File: config.mk
export PLATFORM = ihp-sg13g2
export DESIGN_NAME = rf_writeback_queue
export DESIGN_NICKNAME = d
export VERILOG_FILES = /design/src/rtl/rf_pkg.sv /design/src/rtl/wb_fwd_mux.sv /design/src/rtl/rf_writeback_queue.sv
export SDC_FILE = /design/constraint.sdc
export NUM_CORES = 1
export LEC_CHECK = 0
export ABC_CLOCK_PERIOD_IN_PS = 1880
export BUFFER_PORTS_ARGS = -buffer_cell sg13g2_buf_2
export CAP_MARGIN = 20
export CORE_UTILIZATION = 60
export CTS_BUF_LIST = sg13g2_buf_8
export DETAILED_ROUTE_END_ITERATION = 10
export GPL_ROUTABILITY_DRIVEN = 0
export MAX_ROUTING_LAYER = Metal4
export PLACE_DENSITY = 0.87
export SLEW_MARGIN = 30
export SYNTH_ARGS = -nofsm -noshare
export SYNTH_HDL_FRONTEND = slang
export SYNTH_SLANG_ARGS = --single-unit
File: constraint.sdc
create_clock -name clock -period 1.88 [get_ports clock]
set_clock_uncertainty 0.2 [all_clocks]
set_input_delay 0.376 -clock clock [delete_from_list [all_inputs] [get_ports clock]]
set_output_delay 0.376 -clock clock [all_outputs]
set_load 0.02 [all_outputs]
File: src/rtl/rf_pkg.sv
// Types and default sizes shared by the writeback queue and the architectural register file.
package rf_pkg;

  localparam int unsigned DefEntries     = 4;
  localparam int unsigned DefDataBusSize = 8;

  typedef logic [$clog2(DefEntries)-1:0] reg_addr_t;
  typedef logic [DefDataBusSize-1:0]     reg_data_t;

  typedef struct packed {
    reg_addr_t dst;
    reg_data_t data;
  } wb_entry_t;

endpackage

File: src/rtl/wb_fwd_mux.sv
// Youngest-match forwarding selector for one read port; entries arrive ordered oldest first.
module wb_fwd_mux #(
  parameter int unsigned addr_width = 2,
  parameter int unsigned data_width = 8,
  parameter int unsigned depth      = 4
) (
  input  logic [addr_width-1:0] src,
  input  logic [data_width-1:0] rf_data,
  input  logic [addr_width-1:0] entry_dst  [depth],
  input  logic [data_width-1:0] entry_data [depth],
  input  logic [depth-1:0]      entry_valid,
  output logic [data_width-1:0] operand,
  output logic                  hit
);

  // Later (younger) matches override earlier ones.
  always_comb begin
    operand = rf_data;
    hit     = 1'b0;
    for (int k = 0; k < int'(depth); k++) begin
      if (entry_valid[k] && (entry_dst[k] == src)) begin
        operand = entry_data[k];
        hit     = 1'b1;
      end
    end
  end

endmodule

File: src/rtl/rf_writeback_queue.sv
// In-order writeback buffer: retires one result per cycle into the register file and
// forwards queued, not-yet-written results to the read operands.
module rf_writeback_queue
  import rf_pkg::*;
#(
  parameter int unsigned entries       = DefEntries,
  parameter int unsigned data_bus_size = DefDataBusSize,
  parameter int unsigned read_ports    = 2,
  parameter int unsigned depth         = 4
) (
  input  logic                        clock,
  input  logic                        reset,
  input  logic                        res_valid,
  input  logic [$clog2(entries)-1:0]  res_dst,
  input  logic [data_bus_size-1:0]    res_data,
  output logic                        res_ready,
  input  logic                        wb_hold,
  output logic [$clog2(entries)-1:0]  rf_dst     [1],
  output logic [data_bus_size-1:0]    rf_datain  [1],
  output logic                        rf_wr_en   [1],
  input  logic [$clog2(entries)-1:0]  rd_src     [read_ports],
  input  logic [data_bus_size-1:0]    rf_dataout [read_ports],
  output logic [data_bus_size-1:0]    operand    [read_ports],
  output logic                        fwd_hit    [read_ports],
  output logic [$clog2(depth):0]      occupancy
);

  localparam int unsigned AW = $clog2(entries);
  localparam int unsigned PW = $clog2(depth);
  localparam int unsigned CW = PW + 1;

  logic [AW-1:0]            dst_mem  [depth];
  logic [data_bus_size-1:0] data_mem [depth];
  logic [PW-1:0]            wr_ptr_q, rd_ptr_q;
  logic [CW-1:0]            count_q, count_d;
  logic                     push, pop;

  assign res_ready = (count_q != CW'(depth));
  assign push      = res_valid && res_ready;
  assign pop       = (count_q != '0) && !wb_hold;
  assign occupancy = count_q;

  always_comb begin
    count_d = count_q;
    if (push && !pop) begin
      count_d = count_q + 1'b1;
    end else if (!push && pop) begin
      count_d = count_q - 1'b1;
    end
  end

  // Validity is implied by count; clearing the pointers and count discards every entry.
  always_ff @(posedge clock or posedge reset) begin
    if (reset) begin
      wr_ptr_q <= '0;
      rd_ptr_q <= '0;
      count_q  <= '0;
    end else begin
      if (push) wr_ptr_q <= wr_ptr_q + 1'b1;
      if (pop)  rd_ptr_q <= rd_ptr_q + 1'b1;
      count_q <= count_d;
    end
  end

  always_ff @(posedge clock) begin
    if (push) begin
      dst_mem[wr_ptr_q]  <= res_dst;
      data_mem[wr_ptr_q] <= res_data;
    end
  end

  always_comb begin
    rf_wr_en[0]  = pop;
    rf_dst[0]    = pop ? dst_mem[rd_ptr_q] : '0;
    rf_datain[0] = pop ? data_mem[rd_ptr_q] : '0;
  end

  // Queue contents rotated into age order (index 0 = head) for the forwarding muxes.
  logic [AW-1:0]            age_dst   [depth];
  logic [data_bus_size-1:0] age_data  [depth];
  logic [depth-1:0]         age_valid;

  always_comb begin
    for (int k = 0; k < int'(depth); k++) begin
      age_dst[k]   = dst_mem[rd_ptr_q + PW'(k)];
      age_data[k]  = data_mem[rd_ptr_q + PW'(k)];
      age_valid[k] = CW'(k) < count_q;
    end
  end

  for (genvar i = 0; i < int'(read_ports); i++) begin : g_fwd
    wb_fwd_mux #(
      .addr_width (AW),
      .data_width (data_bus_size),
      .depth      (depth)
    ) u_fwd_mux (
      .src         (rd_src[i]),
      .rf_data     (rf_dataout[i]),
      .entry_dst   (age_dst),
      .entry_data  (age_data),
      .entry_valid (age_valid),
      .operand     (operand[i]),
      .hit         (fwd_hit[i])
    );
  end

endmodule

After elaboration in Yosys (flattened, before gate mapping)
Memories as Yosys holds them, arrays and structs flattened.
Cells that the tools add are included.
{"block": "totals", "mem_count": 2, "mem_bits_rw": 40, "ff_bits": 7, "output_inout_bits": 33, "mem_bits_ro": 0, "latch_bits": 0, "input_bits": 34}
{"memory": "data_mem", "words": 4, "word_bits": 8, "read_ports": 4, "rd_clocked_by_memory_dff": 0, "wr": 1, "line": "rf_writeback_queue.sv:33", "rtl": "logic [data_bus_size-1:0] data_mem [depth];"}
{"memory": "dst_mem", "words": 4, "word_bits": 2, "read_ports": 4, "rd_clocked_by_memory_dff": 0, "wr": 1, "line": "rf_writeback_queue.sv:32", "rtl": "logic [AW-1:0] dst_mem [depth];"}
{"block": "classes", "bitwise": 0, "order_cmp": 4, "reduce_logical": 17, "n_shift": 0, "div_mod_pow": 0, "mul": 0, "n_addsub": 6, "mux": 22, "n_eq_ne": 9}
{"op": "2-to-1 mux 8 bit", "count": 9}
{"op": "equality test 2 bit", "count": 8}
{"op": "logical AND 1 bit", "count": 12}
{"op": "2-to-1 mux 1 bit", "count": 10}
{"op": "less-than comparator 1 x 3 -> 1 bit (first input constant)", "count": 2}
{"op": "less-than comparator 2 x 3 -> 1 bit (first input constant)", "count": 2}
{"op": "2-to-1 mux 3 bit", "count": 2}
{"op": "adder 2 x 1 -> 2 bit (second input constant)", "count": 2}
{"op": "adder 2 bit (second input constant)", "count": 2}
{"op": "adder 3 x 1 -> 3 bit (second input constant)", "count": 1}
{"op": "logical NOT 1 bit", "count": 3}
{"op": "inequality test 3 bit (second input constant)", "count": 1}
{"op": "nonzero test 3 bit", "count": 1}
{"op": "subtractor 3 x 1 -> 3 bit (second input constant)", "count": 1}
{"op": "2-to-1 mux 2 bit", "count": 1}
{"op": "nonzero test 2 bit", "count": 1}

Longest topological paths before layout
Gate-level depths: netlist of run 1.
An unclocked memory read counts as a cell.
{"block": "depth", "word_depth": 7, "depth_mapped": 9, "mapped_depth_nobuf": 6}

By module
A second synthesis of run 1 with hierarchy kept.
{"block": "hier_totals", "hier_cells": 377, "area_unflattened_um2": 6625.6}
{"module": "rf_writeback_queue", "area_per_inst_um2": 5131.1, "cells_per_inst": 237, "seq_area_each_um2": 2302.5, "instances": 1}
{"module": "wb_fwd_mux", "area_per_inst_um2": 747.2, "cells_per_inst": 70, "seq_area_each_um2": 0.0, "instances": 2}

Worst setup path after synthesis of run 1
Ideal clock, no wire load.
{"block": "synth_timing", "path_type": "in2out", "start": "in rd_src[2] (netlist bit)", "end": "out operand[10] (netlist bit)", "slack_ps": -56, "path_stages": 8, "required_ps": 1304, "n_path_buf": 2, "arrival_time_ps": 1360, "cell_sequence": "buf_1 -> or2_1 -> mux2_1 -> a221oi_1 -> buf_4 -> mux2_1 -> nor2_1 -> o21ai_1"}
{"item": "start, declared", "line": "rf_writeback_queue.sv:21", "rtl": "input logic [$clog2(entries)-1:0] rd_src [read_ports],"}
{"item": "end, declared", "line": "rf_writeback_queue.sv:23", "rtl": "output logic [data_bus_size-1:0] operand [read_ports],"}

==> results.yml, run 1 <==
run_status:
  outcome: "finished, violations left"
  violations: "setup timing"
synthesis:
  syn_area_sq_um: 6851
  ys_ff_latch: 47
  ys_types: 30
  yosysSeqAreaShare_pct: 33.61
  synthCells: 369
  avgSynthCellArea_sq_um: 18.57
  yosys-top-cells-area: "mux2_1, dfrbpq_1, o21ai_1"
  yosysTopAreaCellShare_pct: 34.43
  yosysWarnings: 1
  synth_top_area_cell: "mux2_1"
hold_path:
  min-delay-start: "occupancy[1]$_DFFE_PP0P_"
  holdPathStages: 1
  hold_class: "flop to flop"
  hold_end: "occupancy[1]$_DFFE_PP0P_"
timing:
  tightest_slew_ns: 0.2696
  slew_headroom_pct: 89.25
  final-hold-violation-count: 0
  finalCritPeriodShare_pct: 120.8
  timing.fmax_ghz: 0.4402
  finalCriticalPeriod_ns: 2.272
  rsz0062_at_grt: "yes"
  finalMaxSlewViolations: 0
  drv_fanout: 0
  finalSetupViolCount: 24
  fin_ws_ns: -0.3915
die:
  rows: 27
  die_y_um: 141.9
  tapCellCount: 0
  ioPinCount: 67
  fp.dieW_um: 141.9
  core-area_sq_um: 10880
  initial_core_util_pct: 63.00
  die-area_sq_um: 20120
worst_setup_path:
  r2r_cells: 7
  reg2reg_from: "occupancy[0]$_DFFE_PP0P_"
  cp_max_fo: 6
  worstPathRequired_ns: 1.30
  end_kind: "primary output"
  critPathKind: "flop to primary output"
  rrSetupSlack_ns: 0.21
  crit_arrival_ns: 1.70
  r2r-end: "data_mem[1][0]$_DFFE_PP_"
  startpoint_type: "flop"
grt:
  grt_max_degree: 9
  grt_pass1_vias: 3488
  grt_util_all_layers_pct: 14.68
  grt_pass1_wl_mm: 23.87
  antenna_found_initial: 0
  grt-ovfl-total: 0
job:
  maxCapViolations: 0
drt:
  metal4WireLength_mm: 1.341
  drtPass1Iterations: 4
  drt-metal2-wl_mm: 8.021
  drt-initial-drc-count: 295
  num_vias: 3606
  via_per_inst: 6.544
  routed_wl_mm: 15.97
  drc: 0
  metal3WireLength_mm: 6.610
  routedWlPerCell_um: 28.99
  ant_nets: 0
cells_and_area:
  nNetsFinal: 586
  nFillCells: 380
  area_growth_syn_to_layout_pct: 23.83
  design_area_sq_um: 8484
  antenna_cells: 0
  drive_gt1_share_pct: 23.23
clock_network:
  path_clk_slew_ns: 0.03
  worstSkewPairLatency_ns: 0.17
  htree_levels: 3
  root_buffer: "buf_8"
  cts_tree: "built"
  numClockSinks: 47
  numCtsBuffers: 9
  cts_max_path_buffers: 2
  hold_buffers: 0
place:
  port_buffers: 66
  dp_hpwl_mm: 12.54
  place_area_sq_um: 8112
[per-stage QoR]
step                utilization, %  hold WS (ns)  cells  TNS [ns]  setup WS [ns]
floorplan                        -       0.09211    408         0      0.0004695
global placement             74.59       0.09840    530    -2.461        -0.2005
detailed placement           74.59        0.1064    530    -3.941        -0.2881
CTS                          77.23        0.1126    540    -5.488        -0.3348
global route                 78.01        0.1245    551    -8.011        -0.4626
finish                       78.01        0.1124    551    -6.379        -0.3915
[routing by layer]
metal	global-route usage, %	part of all wire (%)
Metal5	-	0
Metal4	1.131	8.4
Metal3	15.28	41
Metal2	27.46	50
[cell type report]
| cell class | count | area [sq um] | share of cell area (%) |
|---|---|---|---|
| flip-flops and latches | 47 | 2306 | 27.18 |
| multi-input cells | 282 | 4121 | 48.57 |
| clock buffers | 9 | 212.3 | 2.502 |
| clock inverters | 1 | 5.443 | 0.06416 |
| tie cells | 40 | 290.3 | 3.422 |
| repair buffers | 166 | 1517 | 17.88 |
| inverters | 6 | 32.66 | 0.3849 |
[critical path: stages, from the launching register on]
cell and delay, ns:
dfrbpq_2 0.22, buf_8 0.10, mux4_1 0.27, xor2_1 0.12, a221oi_1 0.14, buf_4 0.19, mux2_1 0.18, nor2_1 0.08
o21ai_1 0.10, buf_2 0.12
[cell families (layout without fill, tap and decap cells)]
logic type | Yosys count | count (layout) | synth area share [%]
compound gates | 50 | 50 | 7.434
xor+xnor | 19 | 19 | 4.026
buf+inv | 39 | 182 | 6.489
flops | 47 | 47 | 33.61
mux | 136 | 136 | 37.77
other cells | 1 | 40 | 0.1059
simple gates | 77 | 77 | 10.57
[worst max path at each step]
stage                                  startpoint          end  cells past startpoint
after floorplan                         rd_src[0]   operand[0]                      8
after global placement    rd_ptr_q[0]$_DFFE_PP0P_   operand[8]                     11
after detailed placement  rd_ptr_q[0]$_DFFE_PP0P_  operand[12]                      8
after CTS                 rd_ptr_q[0]$_DFFE_PP0P_  operand[10]                      9
after global routing      rd_ptr_q[0]$_DFFE_PP0P_    rf_dst[1]                     15
final                     rd_ptr_q[0]$_DFFE_PP0P_  operand[11]                      9
[registers in the layout, indices dropped and copies added (netlist names)]
name	cells
occupancy	3
dst_mem	8
rd_ptr_q	2
data_mem	32
wr_ptr_q	2
[Yosys cell counts]
cell	count
nand3_1	2
mux2_1	130
and2_1	10
nor2_1	10
buf_8	3
nor2b_1	3
a21oi_1	3
xor2_1	14
or2_1	3
inv_1	6
a22oi_1	16
buf_16	2
tiehi	1
nor3_1	5
nand2_1	7
nand2b_1	20
buf_2	10
buf_1	14
nand3b_1	1
mux4_1	6
dfrbpq_1	47
or3_1	2
nor2_2	9
xnor2_1	5
a221oi_1	5
nor3_2	2
buf_4	4
o21ai_1	26
and3_1	1
nand2b_2	2
[placed cells by master, fill, tap and decap left out, types with 6 or more instances in the layout]
cell type	instances
o21ai_1	26
buf_4	6
mux4_1	6
tiehi	40
buf_2	85
buf_8	16
nand2b_1	20
nor2_1	8
nor2_2	11
mux2_1	128
dfrbpq_1	45
and2_1	10
buf_1	68
nand2_1	7
a22oi_1	16
inv_1	7
xor2_1	14
[what timing repair did]
action                                  CTS  global route
setup buffers                             0            11
endpoints found under the setup margin   25            25
pin swaps                                 2             3
gates resized for setup                  21             1
Power of run 1 is not shown: default switching activity piles up to over one toggle a cycle in this logic, so the estimate is an artifact.
==> run 2, diff against run 1 <==
CORE_UTILIZATION = 50   (was 60)
PLACE_DENSITY = 0.75   (was 0.87)
==> run 2 against run 1 <==
  * The run still ends with setup timing unresolved
  * Hold slack gained 0.00055 ns
  * Via count decreased by 8.3%
  * Critical path depth increased by 2
  * Sequential cell count stayed put
  * Setup slack improved by 0.035 ns
  * Sequential share of layout area shrank 0.56 points
  * Non-clock buffer count up 5
  * Register-to-register slack better by 0.07 ns
  * Critical endpoint unchanged
  * Highest routed layer unchanged
==> results.yml, run 2 (synthesis gave the netlist of run 1 again) <==
die:
  fp.dieW_um: 152.1
  initial_core_util_pct: 51.80
  rows: 30
  die-area_sq_um: 23120
  ioPinCount: 67
  tapCellCount: 0
  core-area_sq_um: 13230
  die_y_um: 152.1
drt:
  num_vias: 3306
  routed_wl_mm: 14.91
  ant_nets: 0
  drc: 0
  via_per_inst: 5.946
  routedWlPerCell_um: 26.82
  drt-initial-drc-count: 218
  drtPass1Iterations: 4
cells_and_area:
  design_area_sq_um: 8664
  antenna_cells: 0
  area_growth_syn_to_layout_pct: 26.46
  nNetsFinal: 591
  regMostFlops: "data_mem"
  largest_reg_flops: 32
  final_common_cell: "mux2_1"
  layout.area.seq_sq_um: 2306
  multiInputGateArea_sq_um: 4144
  nFillCells: 637
  mostFrequentLayoutCells: "mux2_1, buf_2, buf_1"
  drive_gt1_share_pct: 26.44
hold_path:
  hold_class: "flop to flop"
  holdPathStages: 1
worst_setup_path:
  crit_arrival_ns: 1.66
  critPathKind: "flop to primary output"
  end_kind: "primary output"
  cp_max_fo: 5
  worstPathRequired_ns: 1.30
  startpoint_type: "flop"
  r2r_cells: 7
timing:
  finalMaxSlewViolations: 0
  rsz0062_at_grt: "yes"
  drv_fanout: 0
  final-hold-violation-count: 0
  finalCriticalPeriod_ns: 2.237
  fin_ws_ns: -0.3566
  timing.fmax_ghz: 0.4471
  finalSetupViolCount: 21
  tightest_slew_ns: 0.2690
  finalCritPeriodShare_pct: 119.0
  slew_headroom_pct: 89.27
grt:
  grt_pass1_wl_mm: 23.39
  grt_max_degree: 9
  grt-ovfl-total: 0
  grt_pass1_vias: 3414
  antenna_found_initial: 0
  grt_util_all_layers_pct: 12.17
place:
  place_area_sq_um: 8165
  port_buffers: 66
  dp_hpwl_mm: 11.96
clock_network:
  root_buffer: "buf_8"
  cts_max_path_buffers: 2
  htree_levels: 3
  numCtsBuffers: 9
  numClockSinks: 47
  path_clk_slew_ns: 0.03
  worstSkewPairLatency_ns: 0.17
  cts_tree: "built"
  hold_buffers: 0
job:
  maxCapViolations: 0
run_status:
  outcome: "finished, violations left"
  violations: "setup timing"
run 2: cell types whose count changed in the layout (fill, tap and decap cells not counted), sizes merged:
| cell | delta |
|---|---|
| buf | +5 |
run 2: worst paths after layout:
path | startpoint | slack [ns] | end
min in group asynchronous | reset | 0.42 | rd_ptr_q[0]$_DFFE_PP0P_
worst min-delay path | occupancy[1]$_DFFE_PP0P_ | 0.11 | occupancy[1]$_DFFE_PP0P_
worst min register to register | occupancy[1]$_DFFE_PP0P_ | 0.11 | occupancy[1]$_DFFE_PP0P_
worst max-delay path | rd_ptr_q[0]$_DFFE_PP0P_ | -0.36 | operand[11]
max in group asynchronous | reset | 1.03 | wr_ptr_q[1]$_DFFE_PP0P_
worst max register to register | occupancy[0]$_DFFE_PP0P_ | 0.28 | data_mem[1][2]$_DFFE_PP_
run 2: through the flow:
| step | setup slack, ns | hold slack (ns) | TNS [ns] | utilization, % | cells |
|---|---|---|---|---|---|
| 2_1_floorplan | 0.0004695 | 0.09211 | 0 | - | 408 |
| 3_3_place_gp | -0.1852 | 0.09135 | -2.603 | 61.73 | 537 |
| 3_5_place_dp | -0.2366 | 0.09558 | -3.183 | 61.73 | 537 |
| 4_1_cts | -0.3031 | 0.1073 | -5.133 | 65.01 | 554 |
| 5_1_grt | -0.4710 | 0.1287 | -8.235 | 65.50 | 556 |
| 6_report | -0.3566 | 0.1130 | -5.637 | 65.50 | 556 |
run 2: layer usage:
metal | part of all wire, % | wire length (um) | track usage [%] | up-vias
Metal5 | 0 | 0 | - | -
Metal4 | 6.1 | 905 | 0.1767 | 0
Metal3 | 41 | 6118 | 12.66 | 115
Metal2 | 53 | 7891 | 23.51 | 1485
Metal1 | - | - | - | 1706
run 2: layout make-up:
cell class	instances	area share [%]
Inverter	6	0.3770
Timing Repair Buffer	171	19.31
Sequential cell	47	26.62
Tie cell	40	3.351
Clock buffer	9	2.450
Multi-Input combinational cell	282	47.83
Clock inverter	1	0.06283
run 2: critical path, cell delays in order, from the launching register on:
cell and delay, ns:
dfrbpq_2 0.22, buf_2 0.11, mux4_1 0.25, buf_1 0.08, xor2_1 0.11, nor3_2 0.07
buf_2 0.11, nor2_2 0.12, buf_8 0.11, o21ai_1 0.06, o21ai_1 0.12, buf_2 0.13
run 2: timing repair:
| action | 4_1_cts | 5_1_grt |
|---|---|---|
| setup buffers | 7 | 2 |
| pin swaps | 6 | 1 |
| gates resized for setup | 31 | 11 |
| setup endpoints to repair | 26 | 24 |
Power of run 2 is left out for the same reason.
==> run 3, diff against run 2 <==
SYNTH_HIERARCHICAL = 1   (was default)
==> run 3 against run 2 <==
  * The run still ends with setup timing unresolved
  * First-iteration DRC count grew 34%
  * Largest cell class unchanged
  * Hold slack lost 0.0024 ns
  * Wire length is 2.8% higher
  * Utilization decreased by 0.65 points
  * Area after synthesis is 3.3% lower
  * Critical path depth unchanged
  * Die area decreased by 2.5%
  * Setup slack better by 0.013 ns
==> results.yml, run 3 <==
die:
  core-area_sq_um: 13010
  die_y_um: 150.1
  ioPinCount: 67
  die-area_sq_um: 22540
  tapCellCount: 0
  initial_core_util_pct: 50.93
  fp.dieW_um: 150.1
  rows: 30
run_status:
  violations: "setup timing"
  outcome: "finished, violations left"
place:
  post-place-ws_ns: -0.1574
  place_area_sq_um: 7818
  port_buffers: 66
  dp_hpwl_mm: 11.94
  dp.cells: 529
worst_setup_path:
  critPathKind: "flop to primary output"
  cp_cell_sequence: "buf_8, mux2_1, mux2_2, xnor2_1, nand3_1, buf_8, buf_16, o21ai_1, a21oi_1, o21ai_1, buf_2"
  cp_max_fo: 7
  worstPathRequired_ns: 1.30
  end_kind: "primary output"
  max_stage_delay_ns: 0.20
  startpoint_type: "flop"
  crit_buf_inv: 4
  critPathTopFamily: "buffers and inverters"
  crit_arrival_ns: 1.65
  cpMaxStageDelayCell: "dfrbpq_2"
synthesis:
  yosys-top-cells-area: "dfrbpq_1, mux2_1, o21ai_1"
  synth_common_cells: "mux2_1, o21ai_1, dfrbpq_1"
  synth_top_area_cell: "dfrbpq_1"
  ys_ff_latch: 47
  yosysMostFrequentCell: "mux2_1"
  ys.flop_type: "dfrbpq_1"
  syn_area_sq_um: 6626
  yosysWarnings: 5
  yosysSeqAreaShare_pct: 34.75
  yosysTopAreaCellShare_pct: 34.75
  avgSynthCellArea_sq_um: 17.58
  ys_types: 27
  synthCells: 377
drt:
  metal3WireLength_mm: 6.451
  drt-metal2-wl_mm: 8.000
  drtPass1Iterations: 4
  drc: 0
  routedWlPerCell_um: 27.49
  drt-initial-drc-count: 292
  metal4WireLength_um: 886
  routed_wl_mm: 15.34
  via_per_inst: 6.079
  num_vias: 3392
  ant_nets: 0
grt:
  antenna_found_initial: 0
  grt_pass1_vias: 3358
  grt-ovfl-total: 0
  grt_pass1_wl_mm: 22.72
  grt_max_degree: 9
  grt_util_all_layers_pct: 12.59
clock_network:
  numClockSinks: 47
  cts_tree: "built"
  worstSkewPairLatency_ns: 0.17
  numCtsBuffers: 9
  path_clk_slew_ns: 0.03
  cts_max_path_buffers: 2
  root_buffer: "buf_8"
  htree_levels: 3
timing:
  fin_ws_ns: -0.3435
  finalMaxSlewViolations: 0
  rsz0062_at_grt: "yes"
  finalCriticalPeriod_ns: 2.223
  tightest_slew_ns: 0.3438
  timing.fmax_ghz: 0.4497
  slew_headroom_pct: 86.29
  drv_fanout: 0
  final-hold-violation-count: 0
  finalCritPeriodShare_pct: 118.3
  finalSetupViolCount: 18
cells_and_area:
  area_growth_syn_to_layout_pct: 27.33
  nFillCells: 669
  mostFrequentLayoutCells: "mux2_1, buf_2, buf_1"
  largest_reg_flops: 32
  final_util_pct: 64.85
  nNetsFinal: 593
  antenna_cells: 0
  drive_gt1_share_pct: 21.33
  design_area_sq_um: 8437
  final_common_cell: "mux2_1"
  fin_cells: 558
  regMostFlops: "data_mem"
job:
  maxCapViolations: 0
hold_path:
  hold_class: "flop to flop"
run 3: changes by cell type in the layout (fill, tap and decap cells not counted), moves of 14 or more:
cell      change
nand2b_1     -18
o21ai_1      +22
xnor2_1      +14
buf_2        -17
a21oi_1      +21
inv_1        +16
run 3: metal layers:
layer | share of wire (%) | GRT usage [%]
Metal5 | 0 | -
Metal3 | 42 | 14.18
Metal2 | 52 | 23.12
Metal4 | 5.8 | 0
run 3: final cells by class:
type	instances	area (sq um)	area share [%]
Multi-Input combinational cell	280	3821	45.29
Sequential cell	47	2304	27.31
Timing Repair Buffer	159	1684	19.96
Tie cell	40	290.3	3.441
Clock buffer	9	212.3	2.516
Inverter	22	119.8	1.419
Clock inverter	1	5.443	0.06452
run 3: final timing paths:
check	from	to	slack (ns)	cells past startpoint
max in group asynchronous	reset	rd_ptr_q[1]$_DFFE_PP0P_	1.06	2
worst min-delay path	wr_ptr_q[1]$_DFFE_PP0P_	wr_ptr_q[1]$_DFFE_PP0P_	0.11	1
min in group asynchronous	reset	wr_ptr_q[0]$_DFFE_PP0P_	0.40	2
worst max-delay path	rd_ptr_q[0]$_DFFE_PP0P_	operand[0]	-0.34	11
worst min register to register	wr_ptr_q[1]$_DFFE_PP0P_	wr_ptr_q[1]$_DFFE_PP0P_	0.11	1
worst max register to register	occupancy[1]$_DFFE_PP0P_	data_mem[3][1]$_DFFE_PP_	0.17	6
run 3: repair_timing:
item	4_1_cts	5_1_grt
resized for setup	13	23
endpoints found under the setup margin	25	25
pin swaps	24	12
hold buffers	0	0
setup buffers	13	7
run 3: per-stage QoR:
step,setup TNS (ns),hold WS [ns]
floorplan,-0.3258,0.08149
global placement,-1.028,0.09519
detailed placement,-1.746,0.1055
CTS,-4.822,0.1089
global route,-6.613,0.1214
finish,-4.764,0.1106
run 3: logic make-up after synthesis:
kind of cell | after synthesis | share of synthesized area, %
compound gates | 89 | 12.67
xor+xnor | 20 | 4.382
buf+inv | 49 | 7.668
flops | 47 | 34.75
mux | 122 | 33.41
other cells | 1 | 0.1095
simple gates | 49 | 7.010
Power of run 3 is left out for the same reason.
